`src/rtl/mdma_pkg.sv`:
```
// Shared definitions for the DMA AXI read and write engines.
// Holds the state encoding, burst limits and AXI response codes.
package mdma_pkg;

  localparam logic [1:0] S_IDLE = 2'd0;
  localparam logic [1:0] S_ADDR = 2'd1;
  localparam logic [1:0] S_DATA = 2'd2;

  localparam int MDMA_MAX_BURST = 16;
  localparam int AXI_LEN_W      = 4;

  localparam logic [1:0] AXI_RESP_OKAY = 2'b00;

  typedef enum logic [1:0] {
    ST_IDLE = S_IDLE,
    ST_ADDR = S_ADDR,
    ST_DATA = S_DATA
  } mdma_state_e;

endpackage

```
`src/rtl/mdma_axi_read.sv`:
```
// DMA read-side AXI master: one AR burst per command, every R beat pushed into the data FIFO.
// Burst length is tracked by a down-counter; rlast and rresp are only checked and flagged on err.
module mdma_axi_read
  import mdma_pkg::*;
#(
  parameter int ADDR_W    = 32,
  parameter int DATA_W    = 64,
  parameter int LEN_W     = 5,
  parameter int MAX_BURST = MDMA_MAX_BURST
) (
  input  logic                 aclk,
  input  logic                 areset,
  input  logic                 valid,
  input  logic [ADDR_W-1:0]    head_addr,
  input  logic [LEN_W-1:0]     burst_len,
  output logic                 free,
  output logic                 err,
  output logic                 fifo_wen,
  output logic [DATA_W-1:0]    fifo_wdata,
  input  logic                 fifo_full,
  output logic [ADDR_W-1:0]    araddr,
  output logic [AXI_LEN_W-1:0] arlen,
  output logic                 arvalid,
  input  logic                 arready,
  input  logic [DATA_W-1:0]    rdata,
  input  logic [1:0]           rresp,
  input  logic                 rlast,
  input  logic                 rvalid,
  output logic                 rready
);

  mdma_state_e          state_r;
  logic [LEN_W-1:0]     remain_r;
  logic                 free_r;
  logic                 arvalid_r;
  logic                 err_r;
  logic [ADDR_W-1:0]    araddr_r;
  logic [AXI_LEN_W-1:0] arlen_r;

  logic cmd_ok_s;
  logic rready_s;
  logic beat_s;
  logic last_s;
  logic beat_bad_s;

  // Command legality, R handshake and per-beat error detection
  always_comb begin
    cmd_ok_s   = valid && (burst_len != {LEN_W{1'b0}}) && (burst_len <= LEN_W'(MAX_BURST));
    rready_s   = (state_r == ST_DATA) && !fifo_full;
    beat_s     = rready_s && rvalid;
    last_s     = (remain_r == LEN_W'(1));
    beat_bad_s = (rresp != AXI_RESP_OKAY) || (rlast != last_s);
  end

  // Burst FSM with registered AR request, status and error pulse
  always_ff @(posedge aclk or posedge areset) begin
    if (areset) begin
      state_r   <= ST_IDLE;
      remain_r  <= {LEN_W{1'b0}};
      free_r    <= 1'b1;
      arvalid_r <= 1'b0;
      err_r     <= 1'b0;
      araddr_r  <= {ADDR_W{1'b0}};
      arlen_r   <= {AXI_LEN_W{1'b0}};
    end else begin
      err_r <= 1'b0;
      case (state_r)
        ST_IDLE: begin
          if (cmd_ok_s) begin
            araddr_r  <= head_addr;
            arlen_r   <= AXI_LEN_W'(burst_len - LEN_W'(1));
            remain_r  <= burst_len;
            free_r    <= 1'b0;
            arvalid_r <= 1'b1;
            state_r   <= ST_ADDR;
          end
        end
        ST_ADDR: begin
          if (arready) begin
            arvalid_r <= 1'b0;
            state_r   <= ST_DATA;
          end
        end
        ST_DATA: begin
          if (beat_s) begin
            remain_r <= remain_r - LEN_W'(1);
            err_r    <= beat_bad_s;
            // The counter, not rlast, decides where the burst ends
            if (last_s) begin
              free_r  <= 1'b1;
              state_r <= ST_IDLE;
            end
          end
        end
        default: begin
          state_r   <= ST_IDLE;
          free_r    <= 1'b1;
          arvalid_r <= 1'b0;
        end
      endcase
    end
  end

  assign free       = free_r;
  assign err        = err_r;
  assign arvalid    = arvalid_r;
  assign araddr     = araddr_r;
  assign arlen      = arlen_r;
  assign rready     = rready_s;
  assign fifo_wen   = beat_s;
  assign fifo_wdata = rdata;

endmodule

```
`config.mk`:
```
export PLATFORM = ihp-sg13g2
export DESIGN_NAME = mdma_axi_read
export DESIGN_NICKNAME = d
export VERILOG_FILES = /design/src/rtl/mdma_pkg.sv /design/src/rtl/mdma_axi_read.sv
export SDC_FILE = /design/constraint.sdc
export NUM_CORES = 1
export LEC_CHECK = 0
export BUFFER_PORTS_ARGS = -buffer_cell sg13g2_buf_2
export CAP_MARGIN = 20
export CORE_ASPECT_RATIO = 1.75
export CORE_MARGIN = 30
export CORE_UTILIZATION = 37
export DETAILED_ROUTE_END_ITERATION = 16
export PLACE_DENSITY = 0.78
export SYNTH_ARGS = -nofsm -noshare
export SYNTH_HDL_FRONTEND = slang
export SYNTH_SLANG_ARGS = --single-unit
```
`constraint.sdc`:
```
create_clock -name aclk -period 1.1 [get_ports aclk]
set_input_delay 0.11 -clock aclk [delete_from_list [all_inputs] [get_ports aclk]]
set_output_delay 0.11 -clock aclk [all_outputs]
set_load 0.05 [all_outputs]
```
==> summary.txt, run 1 <==
STA
  – Hold Fails Final Rpt: 0
  – Max-fanout violation count: 0
  – Worst-case clock skew: 0.00362 ns
  – Final Max Tran Viols: 0
  – Worst Tran Pin Value: 0.217 ns
  – Crit path time final: 1.02 ns
  – Max-slew headroom: 0.913
  – RSZ-0062 raised after global routing: no
  – Tcrit/Tclk final: 0.930
  – Setup ws final: 0.0773 ns
  – FMAX: 978 MHz
  – Setup Viol. Count Final: 0

Pwr
  – Max rail drop VDD: 0.00785 V
  – PD cells: 1540 nW/um^2
  – Lkg Pwr: 421 nW
  – Power Total: 7.56 mW

Clocking
  – CTS tree: built
  – Clk buf depth: 2
  – Reg clk slew, reported paths: 0.03 ns
  – Clock Sinks: 46
  – CTS buffer count: 9
  – Htree depth: 3
  – Skew-Pair Late Insertion Delay: 0.17 ns
  – CTS Root Cell: buf_8
  – Cts hold-fix bufs: 0

Synthesis
  – Synth top area share: 0.542
  – Area contributors post-synth: dfrbpq_1 54%, mux2_1 16%, buf_1 11%
  – Post-synth top flop: dfrbpq_1
  – Post-synth top cells: 65 x buf_1, 46 x dfrbpq_1, 36 x mux2_1
  – Yosys reg bits: 46
  – Syn_area_per_cell: 18.5 um^2
  – Post-synth top area cell: dfrbpq_1
  – Cell variety after synth: 26
  – Synth Warn #: 1
  – Register area share after synthesis: 0.542
  – Syn nets: 334
  – Mapped Area: 4150 um^2
  – Most common cell in the netlist: buf_1
  – Syn Inst Count: 224

Floorplanning
  – X dimension of the die: 140 um
  – DIE AREA: 28000 um^2
  – Core Region: 11100 um^2
  – Height of the die: 200 um
  – Rows: 37
  – I/O pin count: 215
  – Starting Density: 0.373
  – TAP cells: 0

Global route
  – First-pass GRT wire length: 13200 um
  – Grt ovf: 0
  – Vias in the first global route: 1760
  – Pin count of the biggest net entering global routing: 9
  – Total track usage: 0.0450
  – Initial antenna violation count: 0

Detailed routing
  – Drt drc: 0
  – Metal3 Routed Length: 3560 um
  – Top routing layer used: Metal4
  – Post-DR wirelength/cell: 33.9 um
  – Wire length on Metal2: 5530 um
  – DR pass1 iterations: 4
  – Antenna Nets Post-Route: 0
  – Vias per Instance: 5.91
  – DRT iter0 DRCs: 51
  – DR vias: 1642
  – Total length of routed Metal4 wires: 325 um
  – Final wirelength: 9420 um

Critical path
  – Critical path's slowest cell: dfrbpq_1
  – Critical path depth: 5
  – CP Launch Type: flop
  – Worst R2R Start: state_r[0]
  – R2R cell count: 5
  – R2R Setup Slk: 0.08 ns
  – Critical path's largest stage delay: 0.24 ns
  – Kind of critical path: reg2reg
  – CP required: 1.15 ns
  – Crit path cell chain: nor2_1 -> nand3_1 -> buf_4 -> buf_4 -> mux2_1
  – CP most frequent cell: buf_4
  – CP Capture Type: flop
  – CP top delay family: simple AND/OR/NAND/NOR gates
  – Arr. time, crit path: 1.07 ns
  – Buffers & Inverters on Critical Path: 2
  – Crit-path max FO: 8
  – Reg-to-Reg End: araddr[16]

Placed design
  – Detailed placer's ending HPWL: 7960 um
  – Number of buffers inserted by port buffering: 86
  – Pre-CTS WS: -0.0668 ns
  – GP Congestion: 0.545
  – Inst Count DP: 266

Worst hold path
  – Hold EP: state_r[1]
  – Cell depth of the worst hold path: 3
  – Min-Delay Path Class: in2reg
  – Hold Path Origin: arready

Finish
  – Ant diodes: 0
  – Final #Nets: 388
  – Finished Layout Cells: 278
  – Syn-to-layout area delta: 17.9%
  – Share of cells above drive strength 1: 0.403

Outcome
  – Status: finished clean

Job
  – Max Cap Viol: 0
-- power by group --
part           switching [mW]  internal (mW)
combinational            1.84           1.05
clock                   0.412          0.606
sequential              0.287           3.36
total                    2.54           5.02
-- state kept, by name, indices dropped and copies added (netlist names) --
| register | flops |
|---|---|
| err | 1 |
| remain_r | 5 |
| arvalid | 1 |
| araddr | 32 |
| state_r | 2 |
| arlen | 4 |
| free | 1 |
-- logic make-up after synthesis --
kind of cell    synth area share
buf+inv                    0.154
xor+xnor                  0.0140
flops                      0.542
simple gates              0.0764
compound gates            0.0559
mux                        0.157
-- worst register-to-register path: stages (launching register included) --
cell and delay (ns):
dfrbpq_1 0.24, nor2_1 0.13, nand3_1 0.15, buf_4 0.13, buf_4 0.11, mux2_1 0.14
-- cell usage in the layout, fill, tap and decap left out, types with 6 or more instances in the layout --
cell	synthesis	routed
buf_2	1	86
dfrbpq_1	46	45
mux2_1	36	36
buf_1	65	17
buf_8	3	12
inv_1	11	11
o21ai_1	9	9
buf_4	2	8
nand3_1	7	7
a21oi_1	6	6
-- metal layers --
layer,vias up,track usage
Metal1,845,-
Metal5,-,0
Metal2,727,0.124
Metal4,0,0.00745
Metal3,70,0.0583
-- what timing repair did --
action                     in CTS  in global routing
setup buffers                   0                  1
setup endpoints to repair       2                  2
resized for setup               0                  6
pin swaps                       0                  0
-- how the worst max path moves through the flow --
| stage | start | to |
|---|---|---|
| 4_1_cts | state_r[1] | fifo_wen |
| 3_3_place_gp | burst_len[0] | araddr[0] |
| 6_report | state_r[0] | araddr[16] |
| 2_1_floorplan | state_r[1] | remain_r[4] |
| 5_1_grt | state_r[0] | remain_r[2] |
| 3_5_place_dp | burst_len[0] | araddr[1] |
-- stage by stage --
step                utilization  hold WS [ns]  area, um^2   TNS (ns)
floorplan                     -         0.215        4160  -0.000959
global placement          0.417         0.220        4650     -0.400
detailed placement        0.417         0.220        4650      -1.58
CTS                       0.437         0.119        4870    -0.0893
global route              0.440         0.116        4900          0
finish                    0.440         0.127        4900          0
-- area by class of cell --
class	count	area, um^2
fill	682	6240
multi-input combinational	96	1270
inverter	11	63.5
clock buffer	9	212
sequential	46	2260
timing repair buffer	114	1090
clock inverter	2	10.9
Note: power is estimated with default switching activity, not from simulation.
==> run 2: changes to the inputs <==
--- a/config.mk
+++ b/config.mk
@@ -9,9 +9,10 @@
 export CAP_MARGIN = 20
 export CORE_ASPECT_RATIO = 1.75
 export CORE_MARGIN = 30
-export CORE_UTILIZATION = 37
+export CORE_UTILIZATION = 41
+export CTS_CLUSTER_DIAMETER = 200
 export DETAILED_ROUTE_END_ITERATION = 16
-export PLACE_DENSITY = 0.78
+export PLACE_DENSITY = 0.82
 export SYNTH_ARGS = -nofsm -noshare
 export SYNTH_HDL_FRONTEND = slang
 export SYNTH_SLANG_ARGS = --single-unit
==> constraint.sdc (replaced) <==
create_clock -name aclk -period 1 [get_ports aclk]
set_input_delay 0.1 -clock aclk [delete_from_list [all_inputs] [get_ports aclk]]
set_output_delay 0.1 -clock aclk [all_outputs]
set_load 0.05 [all_outputs]
==> summary.txt, run 2 (synthesized netlist as in run 1, its figures left out) <==
Clocking
  – CTS tree: built (unchanged)
  – CTS buffer count: 9 (unchanged)
  – Clk buf depth: 2 (unchanged)
  – Clock Sinks: 46 (unchanged)
  – Skew-Pair Late Insertion Delay: 0.23 ns (was 0.17 ns)
  – Htree depth: 3 (unchanged)
  – Reg clk slew, reported paths: 0.04 ns (was 0.03 ns)
  – CTS Root Cell: buf_4 (was buf_8)
  – Cts hold-fix bufs: 0 (unchanged)

Worst hold path
  – Cell depth of the worst hold path: 3 (unchanged)
  – Min-Delay Path Class: in2reg (unchanged)
  – Hold Path Origin: arready (unchanged)
  – Hold EP: state_r[1] (unchanged)

Finish
  – Fillers: 591 (was 682)
  – Final instance area: 4970 um^2 (was 4900 um^2)
  – Final core utilization: 0.495 (was 0.440)
  – Final #Nets: 399 (was 388)
  – Max reg flops: 32 (unchanged)
  – Ant diodes: 0 (unchanged)
  – Share of cells above drive strength 1: 0.394 (was 0.403)
  – Finished Layout Cells: 289 (was 278)
  – Syn-to-layout area delta: 19.5% (was 17.9%)
  – Commonest cells after routing, fill and taps aside: 86 x buf_2, 45 x dfrbpq_1, 36 x mux2_1 (unchanged)
  – Commonest non-fill, non-tap cell in the layout: buf_2 (unchanged)

STA
  – Setup Viol. Count Final: 0 (unchanged)
  – Max-fanout violation count: 0 (unchanged)
  – Crit path time final: 0.982 ns (was 1.02 ns)
  – Hold Fails Final Rpt: 0 (unchanged)
  – FMAX: 1020 MHz (was 978 MHz)
  – Max-slew headroom: 0.906 (was 0.913)
  – Final Max Tran Viols: 0 (unchanged)
  – Total negative setup slack: 0 ns (unchanged)
  – Worst Tran Pin Value: 0.236 ns (was 0.217 ns)
  – RSZ-0062 raised after global routing: yes (was no)
  – Worst-case clock skew: 0.00319 ns (was 0.00362 ns)
  – Tcrit/Tclk final: 0.982 (was 0.930)

Placed design
  – Detailed placer's ending HPWL: 8500 um (was 7960 um)
  – Number of buffers inserted by port buffering: 86 (unchanged)
  – GP Congestion: 0.548 (was 0.545)
  – Total placed instance area: 4710 um^2 (was 4650 um^2)
  – Inst Count DP: 273 (was 266)

Pwr
  – Combinational Power Share: 0.415 (was 0.382)
  – Net Switching: 2.80 mW (was 2.54 mW)
  – Reg power frac: 0.496 (was 0.483)
  – Sw Ratio: 0.347 (was 0.336)
  – Power Total: 8.05 mW (was 7.56 mW)
  – Clock group share of total power: 0.089 (was 0.135)
  – PD cells: 1620 nW/um^2 (was 1540 nW/um^2)
  – P_int: 5.25 mW (was 5.02 mW)
  – Lkg Pwr: 348 nW (was 421 nW)
  – Max rail drop VDD: 0.00844 V (was 0.00785 V)

Floorplanning
  – TAP cells: 0 (unchanged)
  – Starting Density: 0.414 (was 0.373)
  – DIE AREA: 26300 um^2 (was 28000 um^2)
  – X dimension of the die: 136 um (was 140 um)
  – Rows: 35 (was 37)
  – Height of the die: 193 um (was 200 um)
  – Core Region: 10000 um^2 (was 11100 um^2)
  – I/O pin count: 215 (unchanged)

Critical path
  – Worst R2R Start: state_r[0] (unchanged)
  – Crit-path max FO: 3 (was 8)
  – CP Launch Type: flop (unchanged)
  – Arr. time, crit path: 1.09 ns (was 1.07 ns)
  – Reg-to-Reg End: remain_r[4] (was araddr[16])
  – R2R cell count: 6 (was 5)
  – R2R Setup Slk: 0.02 ns (was 0.08 ns)
  – CP required: 1.10 ns (was 1.15 ns)
  – CP Capture Type: flop (unchanged)
  – Kind of critical path: reg2reg (unchanged)

Global route
  – Initial antenna violation count: 0 (unchanged)
  – First-pass GRT wire length: 14300 um (was 13200 um)
  – Grt ovf: 0 (unchanged)
  – Pin count of the biggest net entering global routing: 9 (unchanged)
  – Vias in the first global route: 1832 (was 1760)
  – Total track usage: 0.0527 (was 0.0450)

Job
  – Max Cap Viol: 0 (unchanged)

Detailed routing
  – Vias per Instance: 5.79 (was 5.91)
  – DR vias: 1672 (was 1642)
  – DR pass1 iterations: 4 (unchanged)
  – DRT iter0 DRCs: 54 (was 51)
  – Drt drc: 0 (unchanged)
  – Antenna Nets Post-Route: 0 (unchanged)
  – Post-DR wirelength/cell: 34.7 um (was 33.9 um)
  – Final wirelength: 10000 um (was 9420 um)

Outcome
  – Status: finished clean (unchanged)
## run 2: power by group through the flow
stage                     registers [mW]  logic, mW  clock network (mW)
after detailed placement            4.02       3.28                   0
final                               4.00       3.34               0.717
after CTS                           4.00       3.33               0.741
after global placement              3.99       3.24                   0
after global routing                4.07       3.54               0.804
after floorplan                     5.21       1.25                   0
## run 2: critical path: stages, from the launching register on
cell,delay (ns)
dfrbpq_1,0.21
nor2_2,0.09
buf_1,0.12
nand4_1,0.16
nand3_1,0.11
buf_1,0.10
a22oi_1,0.07
## run 2: how the worst max path moves through the flow
stage / startpoint / to / slack, ns / depth (start not counted)
after floorplan: state_r[1] / remain_r[4] / 0.002 / 7
after global placement: burst_len[0] / araddr[6] / -0.07 / 7
after detailed placement: burst_len[0] / arlen[1] / -0.11 / 7
after CTS: state_r[1] / fifo_wen / 0.01 / 5
after global routing: state_r[1] / fifo_wen / -0.04 / 5
final: state_r[0] / remain_r[4] / 0.02 / 6
## run 2: area by class of cell
class	instances	area, um^2	area share
Multi-Input combinational cell	96	1280	0.257
Clock buffer	9	131	0.0263
Inverter	11	74.4	0.0150
Sequential cell	46	2260	0.454
Timing Repair Buffer	125	1220	0.246
Clock inverter	2	10.9	0.00219
## run 2: layer usage
layer   track usage  wire (um)
Metal3       0.0701       3900
Metal4      0.00850        364
Metal2        0.141       5780
Metal5            0          0
## run 2: what timing repair did
item	CTS	global route
pin swaps	0	2
setup buffers	2	4
setup endpoints to repair	3	33
gates resized for setup	5	6
## run 2: metrics by stage
step / hold WS [ns] / worst slack, ns
finish: 0.0556 / 0.0179
global route: 0.0409 / -0.0444
CTS: 0.0455 / 0.0139
detailed placement: 0.200 / -0.113
global placement: 0.200 / -0.0674
floorplan: 0.205 / 0.00168
==> run 3: changes to the inputs <==
--- a/config.mk
+++ b/config.mk
@@ -13,6 +13,7 @@
 export CTS_CLUSTER_DIAMETER = 200
 export DETAILED_ROUTE_END_ITERATION = 16
 export PLACE_DENSITY = 0.82
+export SETUP_SLACK_MARGIN = 0.1
 export SYNTH_ARGS = -nofsm -noshare
 export SYNTH_HDL_FRONTEND = slang
 export SYNTH_SLANG_ARGS = --single-unit
==> summary.txt, run 3 (synthesized netlist as in run 1, its figures left out) <==
Critical path
  – Crit path launch: state_r[0] (unchanged)
  – Worst R2R Start: state_r[0] (unchanged)
  – CP Launch Type: flop (unchanged)
  – Kind of critical path: reg2reg (unchanged)
  – CP Capture Type: flop (unchanged)
  – R2R Setup Slk: 0.03 ns (was 0.02 ns)
  – R2R cell count: 5 (was 6)
  – Crit-path max FO: 5 (was 3)
  – Arr. time, crit path: 1.08 ns (was 1.09 ns)
  – Reg-to-Reg End: araddr[7] (was remain_r[4])
  – CP required: 1.11 ns (was 1.10 ns)

Finish
  – Syn-to-layout area delta: 28.0% (was 19.5%)
  – Final instance area: 5320 um^2 (was 4970 um^2)
  – Commonest non-fill, non-tap cell in the layout: buf_2 (unchanged)
  – Fillers: 552 (was 591)
  – Share of cells above drive strength 1: 0.433 (was 0.394)
  – Commonest cells after routing, fill and taps aside: 94 x buf_2, 44 x dfrbpq_1, 36 x mux2_1 (was 86 x buf_2, 45 x dfrbpq_1, 36 x mux2_1)
  – Final core utilization: 0.530 (was 0.495)
  – Final #Nets: 410 (was 399)
  – Ant diodes: 0 (unchanged)
  – Max reg flops: 32 (unchanged)
  – Finished Layout Cells: 300 (was 289)

Pwr
  – Lkg Pwr: 338 nW (was 348 nW)
  – PD cells: 1560 nW/um^2 (was 1620 nW/um^2)
  – Power Total: 8.32 mW (was 8.05 mW)
  – Max rail drop VDD: 0.00486 V (was 0.00844 V)

Placed design
  – Number of buffers inserted by port buffering: 86 (unchanged)
  – GP Congestion: 0.538 (was 0.548)
  – Inst Count DP: 273 (unchanged)
  – Total placed instance area: 4710 um^2 (about the same)
  – Detailed placer's ending HPWL: 8300 um (was 8500 um)

Detailed routing
  – Antenna Nets Post-Route: 0 (unchanged)
  – DR pass1 iterations: 4 (unchanged)
  – Vias per Instance: 5.66 (was 5.79)
  – DRT iter0 DRCs: 86 (was 54)
  – Drt drc: 0 (unchanged)
  – DR vias: 1697 (was 1672)
  – Final wirelength: 9970 um (was 10000 um)
  – Post-DR wirelength/cell: 33.2 um (was 34.7 um)

Clocking
  – CTS buffer count: 9 (unchanged)
  – Clk buf depth: 2 (unchanged)
  – Clock Sinks: 46 (unchanged)
  – CTS tree: built (unchanged)
  – Htree depth: 3 (unchanged)
  – CTS Root Cell: buf_4 (unchanged)
  – Reg clk slew, reported paths: 0.05 ns (was 0.04 ns)
  – Cts hold-fix bufs: 0 (unchanged)
  – Skew-Pair Late Insertion Delay: 0.23 ns (about the same)

STA
  – Final Max Tran Viols: 0 (unchanged)
  – Max-fanout violation count: 0 (unchanged)
  – Tcrit/Tclk final: 0.969 (was 0.982)
  – Worst Tran Pin Value: 0.174 ns (was 0.236 ns)
  – RSZ-0062 raised after global routing: yes (unchanged)
  – Worst-case clock skew: 0.00697 ns (was 0.00319 ns)
  – FMAX: 1030 MHz (was 1020 MHz)
  – Crit path time final: 0.969 ns (was 0.982 ns)
  – Max-slew headroom: 0.931 (was 0.906)
  – Hold Fails Final Rpt: 0 (unchanged)
  – Setup Viol. Count Final: 0 (unchanged)

Floorplanning
  – I/O pin count: 215 (unchanged)
  – DIE AREA: 26300 um^2 (unchanged)
  – X dimension of the die: 136 um (unchanged)
  – Height of the die: 193 um (unchanged)
  – TAP cells: 0 (unchanged)
  – Core Region: 10000 um^2 (unchanged)
  – Rows: 35 (unchanged)
  – Starting Density: 0.414 (unchanged)

Worst hold path
  – Hold Path Origin: arready (unchanged)
  – Cell depth of the worst hold path: 3 (unchanged)
  – Hold EP: state_r[1] (unchanged)
  – Min-Delay Path Class: in2reg (unchanged)

Outcome
  – Status: finished clean (unchanged)

Global route
  – Grt ovf: 0 (unchanged)
  – Pin count of the biggest net entering global routing: 9 (unchanged)
  – Vias in the first global route: 1751 (was 1832)
  – Total track usage: 0.0517 (was 0.0527)
  – First-pass GRT wire length: 13900 um (was 14300 um)
  – Initial antenna violation count: 0 (unchanged)

Job
  – Max Cap Viol: 0 (unchanged)
==> run 3: cell count changes in the layout (fill, tap and decap cells not counted) <==
cell | previous run | this run
inv_8 | 1 | 0
nor4_2 | 1 | 2
buf_1 | 28 | 27
a21oi_2 | 0 | 2
nor4_1 | 1 | 0
buf_2 | 86 | 94
inv_4 | 0 | 1
buf_16 | 1 | 7
dfrbpq_1 | 45 | 44
a21oi_1 | 6 | 4
dfrbpq_2 | 1 | 2
buf_4 | 14 | 9
buf_8 | 5 | 8
==> run 3: cell type report <==
cell class	count	area (um^2)	area share
Timing Repair Buffer	136	1550	0.292
Clock buffer	9	131	0.0246
Inverter	11	67.1	0.0126
Clock inverter	2	10.9	0.00205
Multi-Input combinational cell	96	1300	0.244
Sequential cell	46	2260	0.424
==> run 3: through the flow <==
stage          setup slack [ns]  TNS (ns)  hold WS (ns)
6_report                 0.0315         0        0.0528
3_5_place_dp            -0.0777     -1.84         0.200
4_1_cts                  0.0618         0        0.0397
3_3_place_gp            -0.0583     -1.56         0.200
5_1_grt                 -0.0223    -0.233        0.0315
2_1_floorplan            0.0219         0         0.205
==> run 3: repair_timing <==
| action | in CTS | in global routing |
|---|---|---|
| gates resized for setup | 13 | 24 |
| pin swaps | 3 | 4 |
| setup endpoints to repair | 37 | 44 |
| setup buffers | 8 | 8 |
==> run 3: worst max path at each step <==
| stage | slack [ns] | cells after the start | to |
|---|---|---|---|
| floorplan | 0.02 | 6 | araddr[10] |
| finish | 0.03 | 5 | araddr[7] |
| detailed placement | -0.08 | 7 | araddr[7] |
| CTS | 0.06 | 3 | rready |
| global route | -0.02 | 5 | araddr[3] |
| global placement | -0.06 | 7 | araddr[29] |
==> run 3: power by group <==
group / switching, mW / internal (mW) / total (mW)
clock: 0.390 / 0.337 / 0.727
sequential: 0.307 / 3.69 / 4.00
combinational: 2.15 / 1.45 / 3.59
==> run 3: metal layers <==
metal	vias to the layer above	global-route usage	routed length, um
Metal3	80	0.0713	3880
Metal4	0	0.00726	450
Metal5	-	0	0
Metal1	893	-	-
Metal2	724	0.136	5640
==> run 3: critical path, cell delays in order, from the launching register on <==
cell	delay, ns
dfrbpq_2	0.21
nor2_2	0.08
nand3_1	0.18
buf_8	0.16
buf_16	0.08
mux2_1	0.14
